`src/rtl/div_pkg.sv`:
```
// rtl/div_pkg.sv - shared constants, state encoding and sizing helper for booth_divider
package div_pkg;

    localparam int DIV_WIDTH_DEFAULT = 8;

    typedef enum logic [1:0] {
        S_IDLE = 2'd0,
        S_ITER = 2'd1,
        S_FIX  = 2'd2,
        S_DONE = 2'd3
    } div_state_t;

    // Counter must hold the value WIDTH itself, hence WIDTH+1.
    function automatic int cnt_w(input int width);
        return $clog2(width + 1);
    endfunction

endpackage

```
`src/rtl/booth_divider_datapath.sv`:
```
// rtl/booth_divider_datapath.sv - A/Q/M registers, add/sub unit, counter, sign and result registers
module booth_divider_datapath
    import div_pkg::*;
#(
    parameter int WIDTH = DIV_WIDTH_DEFAULT
) (
    input  logic             clk,
    input  logic             clr,
    input  logic             load,
    input  logic             step,
    input  logic             fix,
    input  logic             ld_zero,
    input  logic [WIDTH-1:0] dividend,
    input  logic [WIDTH-1:0] divisor,
    output logic [WIDTH-1:0] quotient,
    output logic [WIDTH-1:0] remainder,
    output logic             a_neg,
    output logic             cnt_last,
    output logic             m_zero
);

    localparam int CNT_W = cnt_w(WIDTH);

    logic [WIDTH:0]   a;
    logic [WIDTH-1:0] q;
    logic [WIDTH-1:0] m;
    logic [CNT_W-1:0] cnt;
    logic             sd;
    logic             sv;

    logic [WIDTH:0]   a_sh;
    logic [WIDTH:0]   m_ext;
    logic [WIDTH:0]   a_new;
    logic [WIDTH-1:0] r_mag;

    // Unsigned magnitude: |-2^(W-1)| = 2^(W-1) still fits in WIDTH bits.
    function automatic logic [WIDTH-1:0] mag(input logic [WIDTH-1:0] v);
        return v[WIDTH-1] ? (~v + 1'b1) : v;
    endfunction

    assign m_ext    = {1'b0, m};
    assign a_sh     = {a[WIDTH-1:0], q[WIDTH-1]};
    assign a_new    = a[WIDTH] ? (a_sh + m_ext) : (a_sh - m_ext);
    assign r_mag    = a[WIDTH] ? (a[WIDTH-1:0] + m) : a[WIDTH-1:0];
    assign a_neg    = a[WIDTH];
    assign cnt_last = (cnt == CNT_W'(1));
    assign m_zero   = (divisor == '0);

    always_ff @(posedge clk or negedge clr) begin
        if (!clr) begin
            a         <= '0;
            q         <= '0;
            m         <= '0;
            cnt       <= '0;
            sd        <= 1'b0;
            sv        <= 1'b0;
            quotient  <= '0;
            remainder <= '0;
        end else begin
            if (load) begin
                a   <= '0;
                q   <= mag(dividend);
                m   <= mag(divisor);
                cnt <= CNT_W'(WIDTH);
                sd  <= dividend[WIDTH-1];
                sv  <= divisor[WIDTH-1];
            end
            if (ld_zero) begin
                quotient  <= '1;
                remainder <= dividend;
            end
            if (step) begin
                a   <= a_new;
                q   <= {q[WIDTH-2:0], ~a_new[WIDTH]};
                cnt <= cnt - CNT_W'(1);
            end
            if (fix) begin
                quotient  <= (sd ^ sv) ? (~q + 1'b1) : q;
                remainder <= sd ? (~r_mag + 1'b1) : r_mag;
            end
        end
    end

endmodule

```
`src/rtl/booth_divider.sv`:
```
// rtl/booth_divider.sv - signed non-restoring divider: go/over FSM plus datapath instance
module booth_divider
    import div_pkg::*;
#(
    parameter int WIDTH = DIV_WIDTH_DEFAULT
) (
    input  logic             clk,
    input  logic             clr,
    input  logic             go,
    input  logic [WIDTH-1:0] dividend,
    input  logic [WIDTH-1:0] divisor,
    output logic [WIDTH-1:0] quotient,
    output logic [WIDTH-1:0] remainder,
    output logic             busy,
    output logic             over,
    output logic             div0
);

    div_state_t state;

    logic load;
    logic step;
    logic fix;
    logic ld_zero;
    logic a_neg;
    logic cnt_last;
    logic m_zero;

    assign load    = (state == S_IDLE) && go;
    assign ld_zero = load && m_zero;
    assign step    = (state == S_ITER);
    assign fix     = (state == S_FIX);

    booth_divider_datapath #(
        .WIDTH (WIDTH)
    ) u_dp (
        .clk       (clk),
        .clr       (clr),
        .load      (load),
        .step      (step),
        .fix       (fix),
        .ld_zero   (ld_zero),
        .dividend  (dividend),
        .divisor   (divisor),
        .quotient  (quotient),
        .remainder (remainder),
        .a_neg     (a_neg),
        .cnt_last  (cnt_last),
        .m_zero    (m_zero)
    );

    // The final negative-remainder correction lives in the datapath's fix path,
    // so the controller only needs a_neg for observability of the last step.
    logic unused_a_neg;
    assign unused_a_neg = a_neg;

    always_ff @(posedge clk or negedge clr) begin
        if (!clr) begin
            state <= S_IDLE;
            busy  <= 1'b0;
            over  <= 1'b0;
            div0  <= 1'b0;
        end else begin
            case (state)
                S_IDLE: begin
                    if (go) begin
                        if (m_zero) begin
                            state <= S_DONE;
                            div0  <= 1'b1;
                            busy  <= 1'b0;
                            over  <= 1'b1;
                        end else begin
                            state <= S_ITER;
                            busy  <= 1'b1;
                        end
                    end
                end
                S_ITER: begin
                    if (cnt_last) begin
                        state <= S_FIX;
                    end
                end
                S_FIX: begin
                    state <= S_DONE;
                    div0  <= 1'b0;
                    busy  <= 1'b0;
                    over  <= 1'b1;
                end
                S_DONE: begin
                    // Level go held high must not retrigger; wait for it to drop.
                    if (!go) begin
                        state <= S_IDLE;
                        over  <= 1'b0;
                    end
                end
                default: state <= S_IDLE;
            endcase
        end
    end

endmodule

```
`config.mk`:
```
export PLATFORM = ihp-sg13g2
export DESIGN_NAME = booth_divider
export DESIGN_NICKNAME = d
export VERILOG_FILES = /design/src/rtl/div_pkg.sv /design/src/rtl/booth_divider_datapath.sv /design/src/rtl/booth_divider.sv
export SDC_FILE = /design/constraint.sdc
export NUM_CORES = 1
export LEC_CHECK = 0
export ABC_CLOCK_PERIOD_IN_PS = 4050
export BUFFER_PORTS_ARGS = -buffer_cell sg13g2_buf_2
export CORE_ASPECT_RATIO = 0.9
export CORE_MARGIN = 25
export CORE_UTILIZATION = 50
export CTS_CLUSTER_DIAMETER = 120
export DETAILED_ROUTE_END_ITERATION = 16
export GPL_TIMING_DRIVEN = 0
export HOLD_SLACK_MARGIN = 0.06
export MAX_ROUTING_LAYER = Metal4
export PLACE_DENSITY = 0.79
export SYNTH_ARGS = -nofsm -noshare
export SYNTH_HDL_FRONTEND = slang
export SYNTH_SLANG_ARGS = --single-unit
```
`constraint.sdc`:
```
create_clock -name clk -period 4.05 [get_ports clk]
set_input_delay 0.81 -clock clk [delete_from_list [all_inputs] [get_ports clk]]
set_output_delay 0.81 -clock clk [all_outputs]
set_load 0.01 [all_outputs]
```
Yosys cells after proc, flatten, opt, wreduce, memory -nomap -nowiden
Index checks and enable logic that the tools add are counted.
Word-level totals
  bits in registers: 52
  input port bits: 19
  logic and storage cells: 75
Operators by class
  $add $sub $neg: 8
  eq/ne operators: 8
  mux-type cells: 29
  bitwise logic cells: 6
  reductions and logical operators: 12
Operators with widths (count)
  $mux 8: 11
  $add 8x1->8 const B: 4
  $not 8->8: 4
  $mux 9: 3
  $add 9x8->9: 1
  $sub 9x8->9: 1
  $add 8x8->8: 1
  $logic_not 8->1: 1
  $mux 2: 4
  $mux 4: 2
  $pmux 2 s4: 1
  $ne 2x2->1 const B: 3
  $reduce_and 3->1: 2
  $reduce_bool 2->1: 3
  $mux 1: 5
  $eq 2x2->1 const B: 2
  $eq 4x1->1 const B: 1
  $pmux 1 s2: 2
  $reduce_and 4->1: 1
  $sub 4x1->4 const B: 1
  $pmux 1 s3: 1
  $reduce_bool 3->1: 1
  $eq 2x1->1 const B: 1
  $logic_and 1x1->1: 2
  5 further kinds: 5

Depth between registers and ports, before layout
Gate-level depths: netlist of run 1.
  depth in word-level cells: 6
  gate-level depth with buffers: 11
  mapped depth without buffers: 9

Cells and area by module
A second synthesis of run 1 with hierarchy kept.
Second synthesis, totals
  cells, all modules: 538
  area, all modules: 7329.5 um^2
Modules (own cells, without submodules)
  booth_divider_datapath: instances 1, cells an instance 509, area an instance 6856.0 um^2
  booth_divider: instances 1, cells an instance 29, area an instance 473.5 um^2

Worst setup path before layout of run 1
Ideal clock, no wire load.
  path kind: input port to flip-flop
  start point: input port divisor[0]
  end point: register u_dp.remainder[7]
  data arrival time: 1922 ps
  data required time: 3911 ps
  path slack: 1989 ps
  stages: 10
  buffers on the path: 1
  cell sequence: nor4_1 -> nor2b_1 -> nor2b_1 -> nor2b_1 -> nor2b_1 -> nand2_1 -> buf_2 -> nor2_1 -> a221oi_1 -> nor4_1
On the way
  word-level cells in the longest chain between the ends: 3
RTL lines
  start, declared: line booth_divider.sv:11  | input logic [WIDTH-1:0] divisor,
  $logic_not 8->1: line booth_divider_datapath.sv:47  | assign m_zero = (divisor == '0);
  $logic_and 1x1->1: line booth_divider.sv:30  | assign ld_zero = load && m_zero;
  $reduce_bool 2->1 (no source line)
  end signal, assigned: line booth_divider_datapath.sv:70  | remainder <= dividend;
  end signal, assigned: line booth_divider_datapath.sv:79  | remainder <= sd ? (~r_mag + 1'b1) : r_mag;
  end, declared: line booth_divider_datapath.sv:16  | output logic [WIDTH-1:0] remainder,
Every way passes these cells.
A chain may end at the register's enable or synchronous reset.

Final worst setup path of run 1
  start point: input port divisor[0]
  end point: register div0
On the way
  word-level cells in the longest chain between the ends: 3
RTL lines
  $logic_not 8->1: line booth_divider_datapath.sv:47
  $ne 2x2->1 (no source line)
  $reduce_and 3->1 (no source line)
  end signal, assigned: line booth_divider.sv:62  | div0 <= 1'b0;
  end signal, assigned: line booth_divider.sv:69  | div0 <= 1'b1;
  end signal, assigned: line booth_divider.sv:85  | div0 <= 1'b0;
  end, declared: line booth_divider.sv:16  | output logic div0
Every way passes these cells.

==> metrics.csv, run 1 <==
metric,value,unit
drtIter0Drc,319,
fin_setup_tns,0,ns
yosysTopAreaCell,dfrbpq_1,
synth_area_leaders,"dfrbpq_1 (36%), o21ai_1 (8.0%), xnor2_1 (7.0%)",
place_ws,1.13,ns
worst_slack,1.42,ns
boundaryPins,38,
fmax,0.381,GHz
finalCritPeriodShare,64.9,%
drv_fanout,0,
maxCapViolCount,0,
die_w,175,µm
r2r-end,u_dp.q[0]$_DFFE_PN0P_,
cts_buffers,9,
synth_flop_cell,dfrbpq_1,
muxShareOfSynthArea,3.66,%
cts_tree,done,
hold_class,register to register,
cts_max_level,3,
rsz0062_at_grt,false,
initial_utilization,51.7,%
area_growth,10.6,%
insertedDiodeCount,0,
max-slew-margin-rel,86.9,%
taps,0,
synth_xor_xnor_area_share,10.7,%
seqPwrFrac,37.7,%
switching_share,39.2,%
grt_pass1_vias,3726,
syn_nets,522,
antenna_found_initial,0,
drive_gt1_share,11.7,%
grtUsageTotal,10.2,%
crit_slowest_cell,nor4_1,
viasPerCell,6.51,
clockBufferDepth,2,
synth_most_common_cell,o21ai_1,
synthSimpleGateAreaFrac,24.8,%
yosys_warnings,1,
synth_common_cells,"o21ai_1 (62), nand2_1 (58), dfrbpq_1 (52)",
rr_worst_depth,13,
via_count,3836,
numPortBuffers,36,
cts_resized,0,
gp_congestion,0.672,
drtPass1Iterations,4,
endpoint_kind,register,
crit_top_cell,nor2b_1,
dpl.hpwl,12.3,mm
synth_compound_area_share,17.1,%
worst-setup-path-type,input port to register,
clk_latency,0.24,ns
wirelength,15.3,mm
hold_viol_final,0,
power_density,383,mW/mm²
postCtsSetupBuffers,0,
grt_max_degree,9,
hold_buffers,0,
die_y,163,µm
r2r-start,u_dp.m[1]$_DFFE_PN0P_,
hold_path_depth,2,
maxSlewViolCount,0,
synth_top_area_share,36.1,%
p_clk_share,7.0,%
ir_drop,7410,µV
grt-ovfl-total,0,
dieArea,0.0285,mm²
syn_area_per_cell,14.0,µm²
cts_root_buf,buf_4,
cp-start-kind,input port,
ant_nets,0,
crit_buf_inv,5,
holdPathEnd,over$_DFFE_PN0P_,
finalCriticalPeriod,2.63,ns
r2r_slack,1.72,ns
setup_viol_count_final,0,
rows,29,
skew,0.00946,ns
synth_cells,503,
yosysSeqAreaShare,36.1,%
power_switching,1.17,mW
cpPeakStageDelay,0.29,ns
cp.required,4.17,ns
path_clk_slew,0.05,ns
ys_types,35,
crit_path_max_fanout,8,
hold_start,over$_DFFE_PN0P_,
syn_area,0.00705,mm²
leakagePower,407,nW
routedWlPerCell,26.0,µm
crit_arrival,2.74,ns
core-area,0.0136,mm²
synth_comb_area_leader,simple AND/OR/NAND/NOR gates,
cp_cell_sequence,buf_2 -> nor4_1 -> nor2b_1 -> nor2b_1 -> nor2b_1 -> nor2b_1 -> nand2_1 -> buf_2 -> buf_1 -> buf_2 -> buf_1 -> nand3_1 -> o21ai_1,
num-fill-cells,747,
crit_family,simple AND/OR/NAND/NOR gates,
intPower,1.81,mW
holdWs,0.296,ns
cts_num_sinks,52,
synth-seq-cells,52,
grt_pass1_wl,24.3,mm
drc_errors,0,
p_comb_share,55.3,%
worst_pin_slew,0.329,ns
status,finished clean,
final_nets,606,
-- sequential cells by signal (all words and copies together) (netlist names) --
register / cells
busy: 1
div0: 1
over: 1
state: 2
u_dp.a: 9
u_dp.cnt: 4
u_dp.m: 8
u_dp.q: 8
u_dp.quotient: 8
u_dp.remainder: 8
u_dp.sd: 1
u_dp.sv: 1
-- cell usage in the layout (no fill, tap or decap), types with 11 or more instances in the layout --
master and count:
nor2b_1 13, inv_1 24, xnor2_1 34, a22oi_1 20, nand3_1 19, o21ai_1 62
xor2_1 18, dfrbpq_1 52, nor2_1 47, mux2_1 12, nand2_1 58, buf_1 60
a21oi_1 28, buf_4 13, nor3_1 11, buf_2 47
-- cell families (layout without fill, tap and decap cells) --
group	count (synthesis)	in the layout
flip-flops	52	52
AND/OR/NAND/NOR	201	201
AO/OA/AOI/OAI	122	122
XOR/XNOR	52	52
buffers and inverters	62	148
multiplexers	14	14
-- through the flow --
| stage | total power [mW] | area (µm²) | util [%] | std cells |
|---|---|---|---|---|
| after floorplan | 2.32 | 7050 | - | 503 |
| after global placement | 2.64 | 7380 | 54.1 | 539 |
| after detailed placement | 2.76 | 7640 | 56.1 | 576 |
| after CTS | 2.97 | 7800 | 57.2 | 589 |
| after global routing | 3.19 | 7800 | 57.2 | 589 |
| final | 2.98 | 7800 | 57.2 | 589 |
-- per-layer routing --
layer | up-vias | GRT usage (%) | wire length [µm]
Metal2 | 1762 | 19.0 | 7740
Metal3 | 132 | 11.1 | 6840
Metal5 | - | - | 0
Metal1 | 1942 | - | -
Metal4 | 0 | 0.0792 | 738
-- area by class of cell --
cell class	instances	area [µm²]	area share, %
plain buffers	41	417	5.35
clock buffers	9	131	1.68
clock inverters	4	21.8	0.279
inverters	21	116	1.49
multi-input cells	389	3970	50.9
flip-flops and latches	52	2550	32.7
repair buffers	73	595	7.63
-- worst reg2reg max path, delay by kind of cell (launching register included) --
family / cells / stage delay (ns)
AND/OR/NAND/NOR: 4 / 0.47
multiplexers: 1 / 0.24
flip-flops: 1 / 0.23
AO/OA/AOI/OAI: 4 / 0.70
buffers and inverters: 4 / 0.58
-- power by group through the flow --
| stage | sequential (mW) | clock (mW) | combinational [mW] |
|---|---|---|---|
| 6_report | 1.12 | 0.209 | 1.65 |
| 5_1_grt | 1.14 | 0.231 | 1.81 |
| 4_1_cts | 1.12 | 0.214 | 1.63 |
| 3_5_place_dp | 1.13 | 0 | 1.62 |
| 3_3_place_gp | 1.12 | 0 | 1.51 |
| 2_1_floorplan | 1.13 | 0 | 1.19 |
-- worst max-delay path by stage --
stage	startpoint	end	slack, ns	depth (start not counted)
4_1_cts	divisor[0]	div0$_DFFE_PN0P_	1.39	13
5_1_grt	divisor[0]	div0$_DFFE_PN0P_	1.22	13
3_3_place_gp	divisor[0]	u_dp.remainder[7]$_DFFE_PN0P_	1.41	11
6_report	divisor[0]	div0$_DFFE_PN0P_	1.42	13
2_1_floorplan	divisor[0]	u_dp.remainder[7]$_DFFE_PN0P_	1.99	10
3_5_place_dp	divisor[0]	div0$_DFFE_PN0P_	1.13	13
Power figures use the tool's default switching activity.
==> run 2: changes to the inputs <==
ABC_AREA = 1   (was not set)
ABC_CLOCK_PERIOD_IN_PS = 2400   (was 4050)
PLACE_DENSITY = 0.82   (was 0.79)
clock period = 2.4 ns   (was 4.05 ns; I/O delays follow)
==> metrics.csv, run 2 <==
metric,value,unit,change
grt-ovfl-total,0,,unchanged
antenna_found_initial,0,,unchanged
synth_top_area_share,42.1,%,+5.9 points
yosysTopAreaCell,dfrbpq_1,,
total_power,4.54,mW,+52%
max-slew-margin-rel,87.5,%,+0.64 points
place_area,0.00654,mm²,-14%
yosys_warnings,1,,unchanged
path_clk_slew,0.05,ns,about the same
status,finished clean,,
crit_slowest_cell,nand3_1,,
core-area,0.0118,mm²,-14%
die_y,154,µm,-5.1%
mostFrequentLayoutCells,"nand2_1 (66), inv_1 (61), dfrbpq_1 (52)",,
grt_max_degree,9,,unchanged
gp_congestion,0.589,,-12%
via_count,3048,,-21%
ant_nets,0,,unchanged
skew,0.00544,ns,-0.00402 ns
final_common_cell,nand2_1,,
synth_common_cells,"nand2_1 (66), inv_1 (57), dfrbpq_1 (52)",,
numPortBuffers,37,,+2.8%
crit_family,simple AND/OR/NAND/NOR gates,,
yosysSeqAreaShare,42.1,%,+5.9 points
taps,0,,unchanged
fin_setup_tns,0,ns,unchanged
syn_nets,456,,-13%
crit_top_cell,buf_2,,
viasPerCell,6.00,,-7.9%
ys_types,27,,-23%
grtUsageTotal,8.70,%,-1.5 points
leakagePower,345,nW,-15%
finalCriticalPeriod,2.02,ns,
clk_latency,0.24,ns,about the same
drtPass1Iterations,4,,unchanged
drive_gt1_share,13.8,%,+2.1 points
worst_pin_slew,0.313,ns,-0.0160 ns
largest_reg_flops,9,,unchanged
hold_buffers,0,,unchanged
initial_utilization,51.5,%,-0.23 points
synth_area_leaders,"dfrbpq_1 (42%), nand2_1 (7.9%), xnor2_1 (7.4%)",,
maxCapViolCount,0,,unchanged
crit_path_max_fanout,8,,unchanged
drv_fanout,0,,unchanged
area_growth,10.6,%,about the same
endpoint_kind,register,,
synth-seq-cells,52,,unchanged
wirelength,11.7,mm,-24%
insertedDiodeCount,0,,unchanged
cts_buffers,9,,unchanged
finalCritPeriodShare,84.4,%,
synth_most_common_cell,nand2_1,,
synth_flop_cell,dfrbpq_1,,
cp-start-kind,input port,,
hold_class,register to register,,
cp_cell_sequence,buf_2 -> inv_1 -> nand3b_1 -> nand2b_1 -> nor3_1 -> nand3_1 -> nor2_2 -> nor2_1 -> buf_2 -> buf_1 -> a22oi_1,,
cp.required,2.51,ns,-1.66 ns
die_w,166,µm,-5.2%
num-fill-cells,672,,-10%
worst-setup-path-type,input port to register,,
final_area,0.00670,mm²,-14%
regArea,0.00255,mm²,unchanged
syn_area_per_cell,13.9,µm²,-1.1%
crit_buf_inv,4,,-1
boundaryPins,38,,unchanged
crit_arrival,2.13,ns,-0.61 ns
grt_pass1_wl,18.8,mm,-23%
postCtsSetupBuffers,0,,unchanged
grt_pass1_vias,3063,,-18%
drc_errors,0,,unchanged
hold_viol_final,0,,unchanged
clockBufferDepth,2,,unchanged
cts_resized,0,,unchanged
synth_cells,437,,-13%
setup_viol_count_final,0,,unchanged
cts_num_sinks,52,,unchanged
routedWlPerCell,23.0,µm,-11%
rsz0062_at_grt,false,,
drtIter0Drc,251,,-21%
maxSlewViolCount,0,,unchanged
fmax,0.494,GHz,
final_core_utilization,56.9,%,-0.27 points
dpl.hpwl,9.47,mm,-23%
power_density,677,mW/mm²,+77%
ir_drop,12200,µV,+64%
dieArea,0.0256,mm²,-10%
cts_max_level,3,,unchanged
cts_root_buf,buf_4,,
multi_input_area,0.00299,mm²,-25%
cpPeakStageDelay,0.28,ns,about the same
syn_area,0.00605,mm²,-14%
rows,27,,-6.9%
cts_tree,done,,
final_nets,525,,-13%
top_register,u_dp.a,,
-- run 2: final timing paths --
check / startpoint / endpoint / slack, ns / depth (start not counted)
max: divisor[0] / u_dp.remainder[4]$_DFFE_PN0P_ / 0.38 / 11
min: u_dp.quotient[6]$_DFFE_PN0P_ / u_dp.quotient[6]$_DFFE_PN0P_ / 0.29 / 2
max reg2reg: u_dp.a[8]$_DFFE_PN0P_ / u_dp.q[0]$_DFFE_PN0P_ / 0.58 / 19
min reg2reg: u_dp.quotient[6]$_DFFE_PN0P_ / u_dp.quotient[6]$_DFFE_PN0P_ / 0.29 / 2
max in group asynchronous: clr / u_dp.q[0]$_DFFE_PN0P_ / 1.33 / 4
min in group asynchronous: clr / u_dp.remainder[7]$_DFFE_PN0P_ / 0.54 / 2
-- run 2: cell type report --
class	instances	area share (%)
Multi-Input combinational cell	312	44.7
Sequential cell	52	38.0
Timing Repair Buffer	58	7.29
Inverter	58	5.15
Buffer	15	2.52
Clock buffer	9	1.95
Clock inverter	4	0.325
-- run 2: layer usage --
layer | up-vias | wire length (µm) | global-route usage, %
Metal5 | - | 0 | -
Metal1 | 1606 | - | -
Metal3 | 89 | 5350 | 10.6
Metal2 | 1353 | 5930 | 14.9
Metal4 | 0 | 412 | 0.0702
-- run 2: kinds of logic (layout without fill, tap and decap cells) --
logic type                Yosys count  after routing  synth area share (%)
and+or+nand+nor                   162            162                  22.1
AOI/OAI and AO/OA                 107            107                  17.0
buffers and inverters              73            144                  8.48
DFF                                52             52                  42.1
xor gates and xnor gates           43             43                  10.3
-- run 2: metrics by stage --
| step | setup WS, ns | std cells | hold slack, ns |
|---|---|---|---|
| floorplan | 0.777 | 437 | 0.276 |
| global placement | 0.339 | 474 | 0.278 |
| detailed placement | 0.166 | 495 | 0.280 |
| CTS | 0.403 | 508 | 0.296 |
| global route | 0.186 | 508 | 0.317 |
| finish | 0.375 | 508 | 0.294 |
-- run 2: tightest hold or removal path: stages (launching register included) --
cell and delay (ns):
dfrbpq_1 0.18, inv_1 0.03, a22oi_1 0.05
-- run 2: power by group --
group / internal (mW) / switching, mW
Combinational: 0.914 / 1.33
Clock: 0.143 / 0.193
Sequential: 1.75 / 0.202
==> run 3: changes to the inputs <==
ABC_AREA = 0   (was 1)
ABC_CLOCK_PERIOD_IN_PS = 2100   (was 2400)
PLACE_DENSITY = 0.79   (was 0.82)
clock period = 2.1 ns   (was 2.4 ns; I/O delays follow)
==> metrics.csv, run 3 (synthesis results as in run 1) <==
metric,value,unit,change
worst_slack,0.112,ns,-0.264 ns
intPower,3.68,mW,+31%
area_growth,14.6,%,
metal4_length,952,µm,+130%
drtPass1Iterations,5,,+1
ir_drop,29800,µV,+140%
fmax,0.503,GHz,
cts_max_level,3,,unchanged
hold_path_depth,2,,unchanged
wl_metal3,6.91,mm,+29%
boundaryPins,38,,unchanged
worst-setup-path-type,register to register,,
finalCriticalPeriod,1.99,ns,
crit_path_max_fanout,6,,-2
cpPeakStageDelay,0.24,ns,-0.04 ns
largest_reg_flops,9,,unchanged
final_area,0.00808,mm²,+21%
place_ws,-0.427,ns,-0.593 ns
cts_num_sinks,52,,unchanged
grt_pass1_wl,24.6,mm,+31%
crit_arrival,2.12,ns,about the same
grt_max_degree,9,,unchanged
leakagePower,396,nW,+15%
core-area,0.0136,mm²,+16%
hold_class,register to register,,
skew,0.00935,ns,+0.00391 ns
dieArea,0.0285,mm²,+11%
via_count,3964,,+30%
routedWlPerCell,26.0,µm,+13%
power_density,745,mW/mm²,+10%
cp.depth,12,,+1
ant_nets,0,,unchanged
hold_viol_final,0,,unchanged
place_area,0.00764,mm²,+17%
p_clk_share,6.7,%,-0.7 points
maxCapViolCount,0,,unchanged
final_common_cell,buf_1,,
insertedDiodeCount,0,,unchanged
seqPwrFrac,36.1,%,-7.0 points
cp.required,2.23,ns,-0.28 ns
cp-start-kind,register,,
die_y,163,µm,+5.3%
fin_setup_tns,0,ns,unchanged
crit_slowest_cell,mux2_2,,
cts_tree,done,,
taps,0,,unchanged
grt_pass1_vias,3764,,+23%
top_register,u_dp.a,,
cts_root_buf,buf_4,,
drv_fanout,0,,unchanged
wl_metal2,7.91,mm,+33%
p_comb_share,57.2,%,+7.7 points
drc_errors,0,,unchanged
final_nets,623,,+19%
clk_latency,0.24,ns,about the same
initial_utilization,51.7,%,+0.23 points
num-fill-cells,724,,+7.7%
setup_viol_count_final,0,,unchanged
maxSlewViolCount,0,,unchanged
drtIter0Drc,302,,+20%
viasPerCell,6.54,,+9.0%
max-slew-margin-rel,87.3,%,-0.19 points
endpoint_kind,register,,
rr_worst_depth,12,,-7
antenna_found_initial,0,,unchanged
clockBufferDepth,2,,unchanged
hold_buffers,0,,unchanged
cts_buffers,9,,unchanged
worst_pin_slew,0.318,ns,+0.00474 ns
mostFrequentLayoutCells,"buf_1 (70), o21ai_1 (62), nand2_1 (58)",,
path_clk_slew,0.05,ns,about the same
grt-ovfl-total,0,,unchanged
cp_cell_sequence,buf_8 -> buf_2 -> or3_1 -> a221oi_1 -> nor2b_2 -> or4_1 -> a21oi_2 -> buf_2 -> a21o_1 -> a221oi_1 -> mux2_2 -> and3_1,,
wirelength,15.8,mm,+35%
status,finished clean,,
crit_family,compound AO/OA/AOI/OAI gates,,
finalCritPeriodShare,94.7,%,
dpl.hpwl,12.3,mm,+30%
numPortBuffers,36,,-2.7%
die_w,175,µm,+5.5%
drive_gt1_share,14.0,%,+0.25 points
grtUsageTotal,10.3,%,+1.6 points
gp_congestion,0.672,,+14%
power_switching,2.34,mW,+36%
crit_buf_inv,3,,-1
switching_share,38.9,%,+0.88 points
rows,29,,+7.4%
run 3: path summary, 6_finish.rpt:
kind                                       start                            end  slack (ns)
setup / recovery           u_dp.m[0]$_DFFE_PN0P_          u_dp.q[0]$_DFFE_PN0P_        0.11
hold / removal                  over$_DFFE_PN0P_               over$_DFFE_PN0P_        0.30
setup reg to reg           u_dp.m[0]$_DFFE_PN0P_          u_dp.q[0]$_DFFE_PN0P_        0.11
hold reg to reg                 over$_DFFE_PN0P_               over$_DFFE_PN0P_        0.30
max in group asynchronous                    clr          u_dp.a[6]$_DFFE_PN0P_        1.18
min in group asynchronous                    clr  u_dp.remainder[3]$_DFFE_PN0P_        0.58
run 3: per-layer routing:
metal	up-vias	share of wire, %	global-route usage (%)
Metal1	1973	-	-
Metal2	1795	50	19.4
Metal3	196	44	11.2
Metal4	0	6.0	0.0792
Metal5	-	0	-
run 3: final cells by class:
cell class,count,area [µm²],share of cell area [%]
Sequential cell,52,2550,31.6
Timing Repair Buffer,91,827,10.2
Inverter,21,116,1.44
Clock inverter,4,21.8,0.270
Multi-Input combinational cell,389,4020,49.8
Buffer,40,412,5.10
Clock buffer,9,131,1.62
run 3: what timing repair did:
| item | CTS | global route |
|---|---|---|
| gates cloned | 0 | 0 |
| endpoints found under the hold margin | 0 | 0 |
| resized for setup | 9 | 18 |
| endpoints found under the setup margin | 15 | 11 |
| setup buffers | 4 | 14 |
| pin swaps | 5 | 15 |
run 3: worst register-to-register path: stages (launching register included):
cell	delay, ns
dfrbpq_1	0.19
buf_8	0.08
buf_2	0.10
or3_1	0.16
a221oi_1	0.18
nor2b_2	0.16
or4_1	0.12
a21oi_2	0.11
buf_2	0.11
a21o_1	0.14
a221oi_1	0.23
mux2_2	0.24
and3_1	0.08
run 3: power groups by stage:
stage,Combinational (mW),Sequential [mW],Clock [mW]
6_report,3.44,2.17,0.404
5_1_grt,3.77,2.21,0.446
4_1_cts,3.19,2.17,0.414
3_5_place_dp,3.13,2.19,0
3_3_place_gp,2.92,2.17,0
2_1_floorplan,2.30,2.17,0
run 3: through the flow:
step                      utilization, %  power [mW]  cells  hold slack, ns
final                               59.3        6.02    606           0.296
after global routing                59.3        6.42    606           0.341
after CTS                           57.7        5.77    593           0.303
after detailed placement            56.1        5.32    576           0.287
after global placement              54.1        5.09    539           0.277
after floorplan                        -        4.47    503           0.272
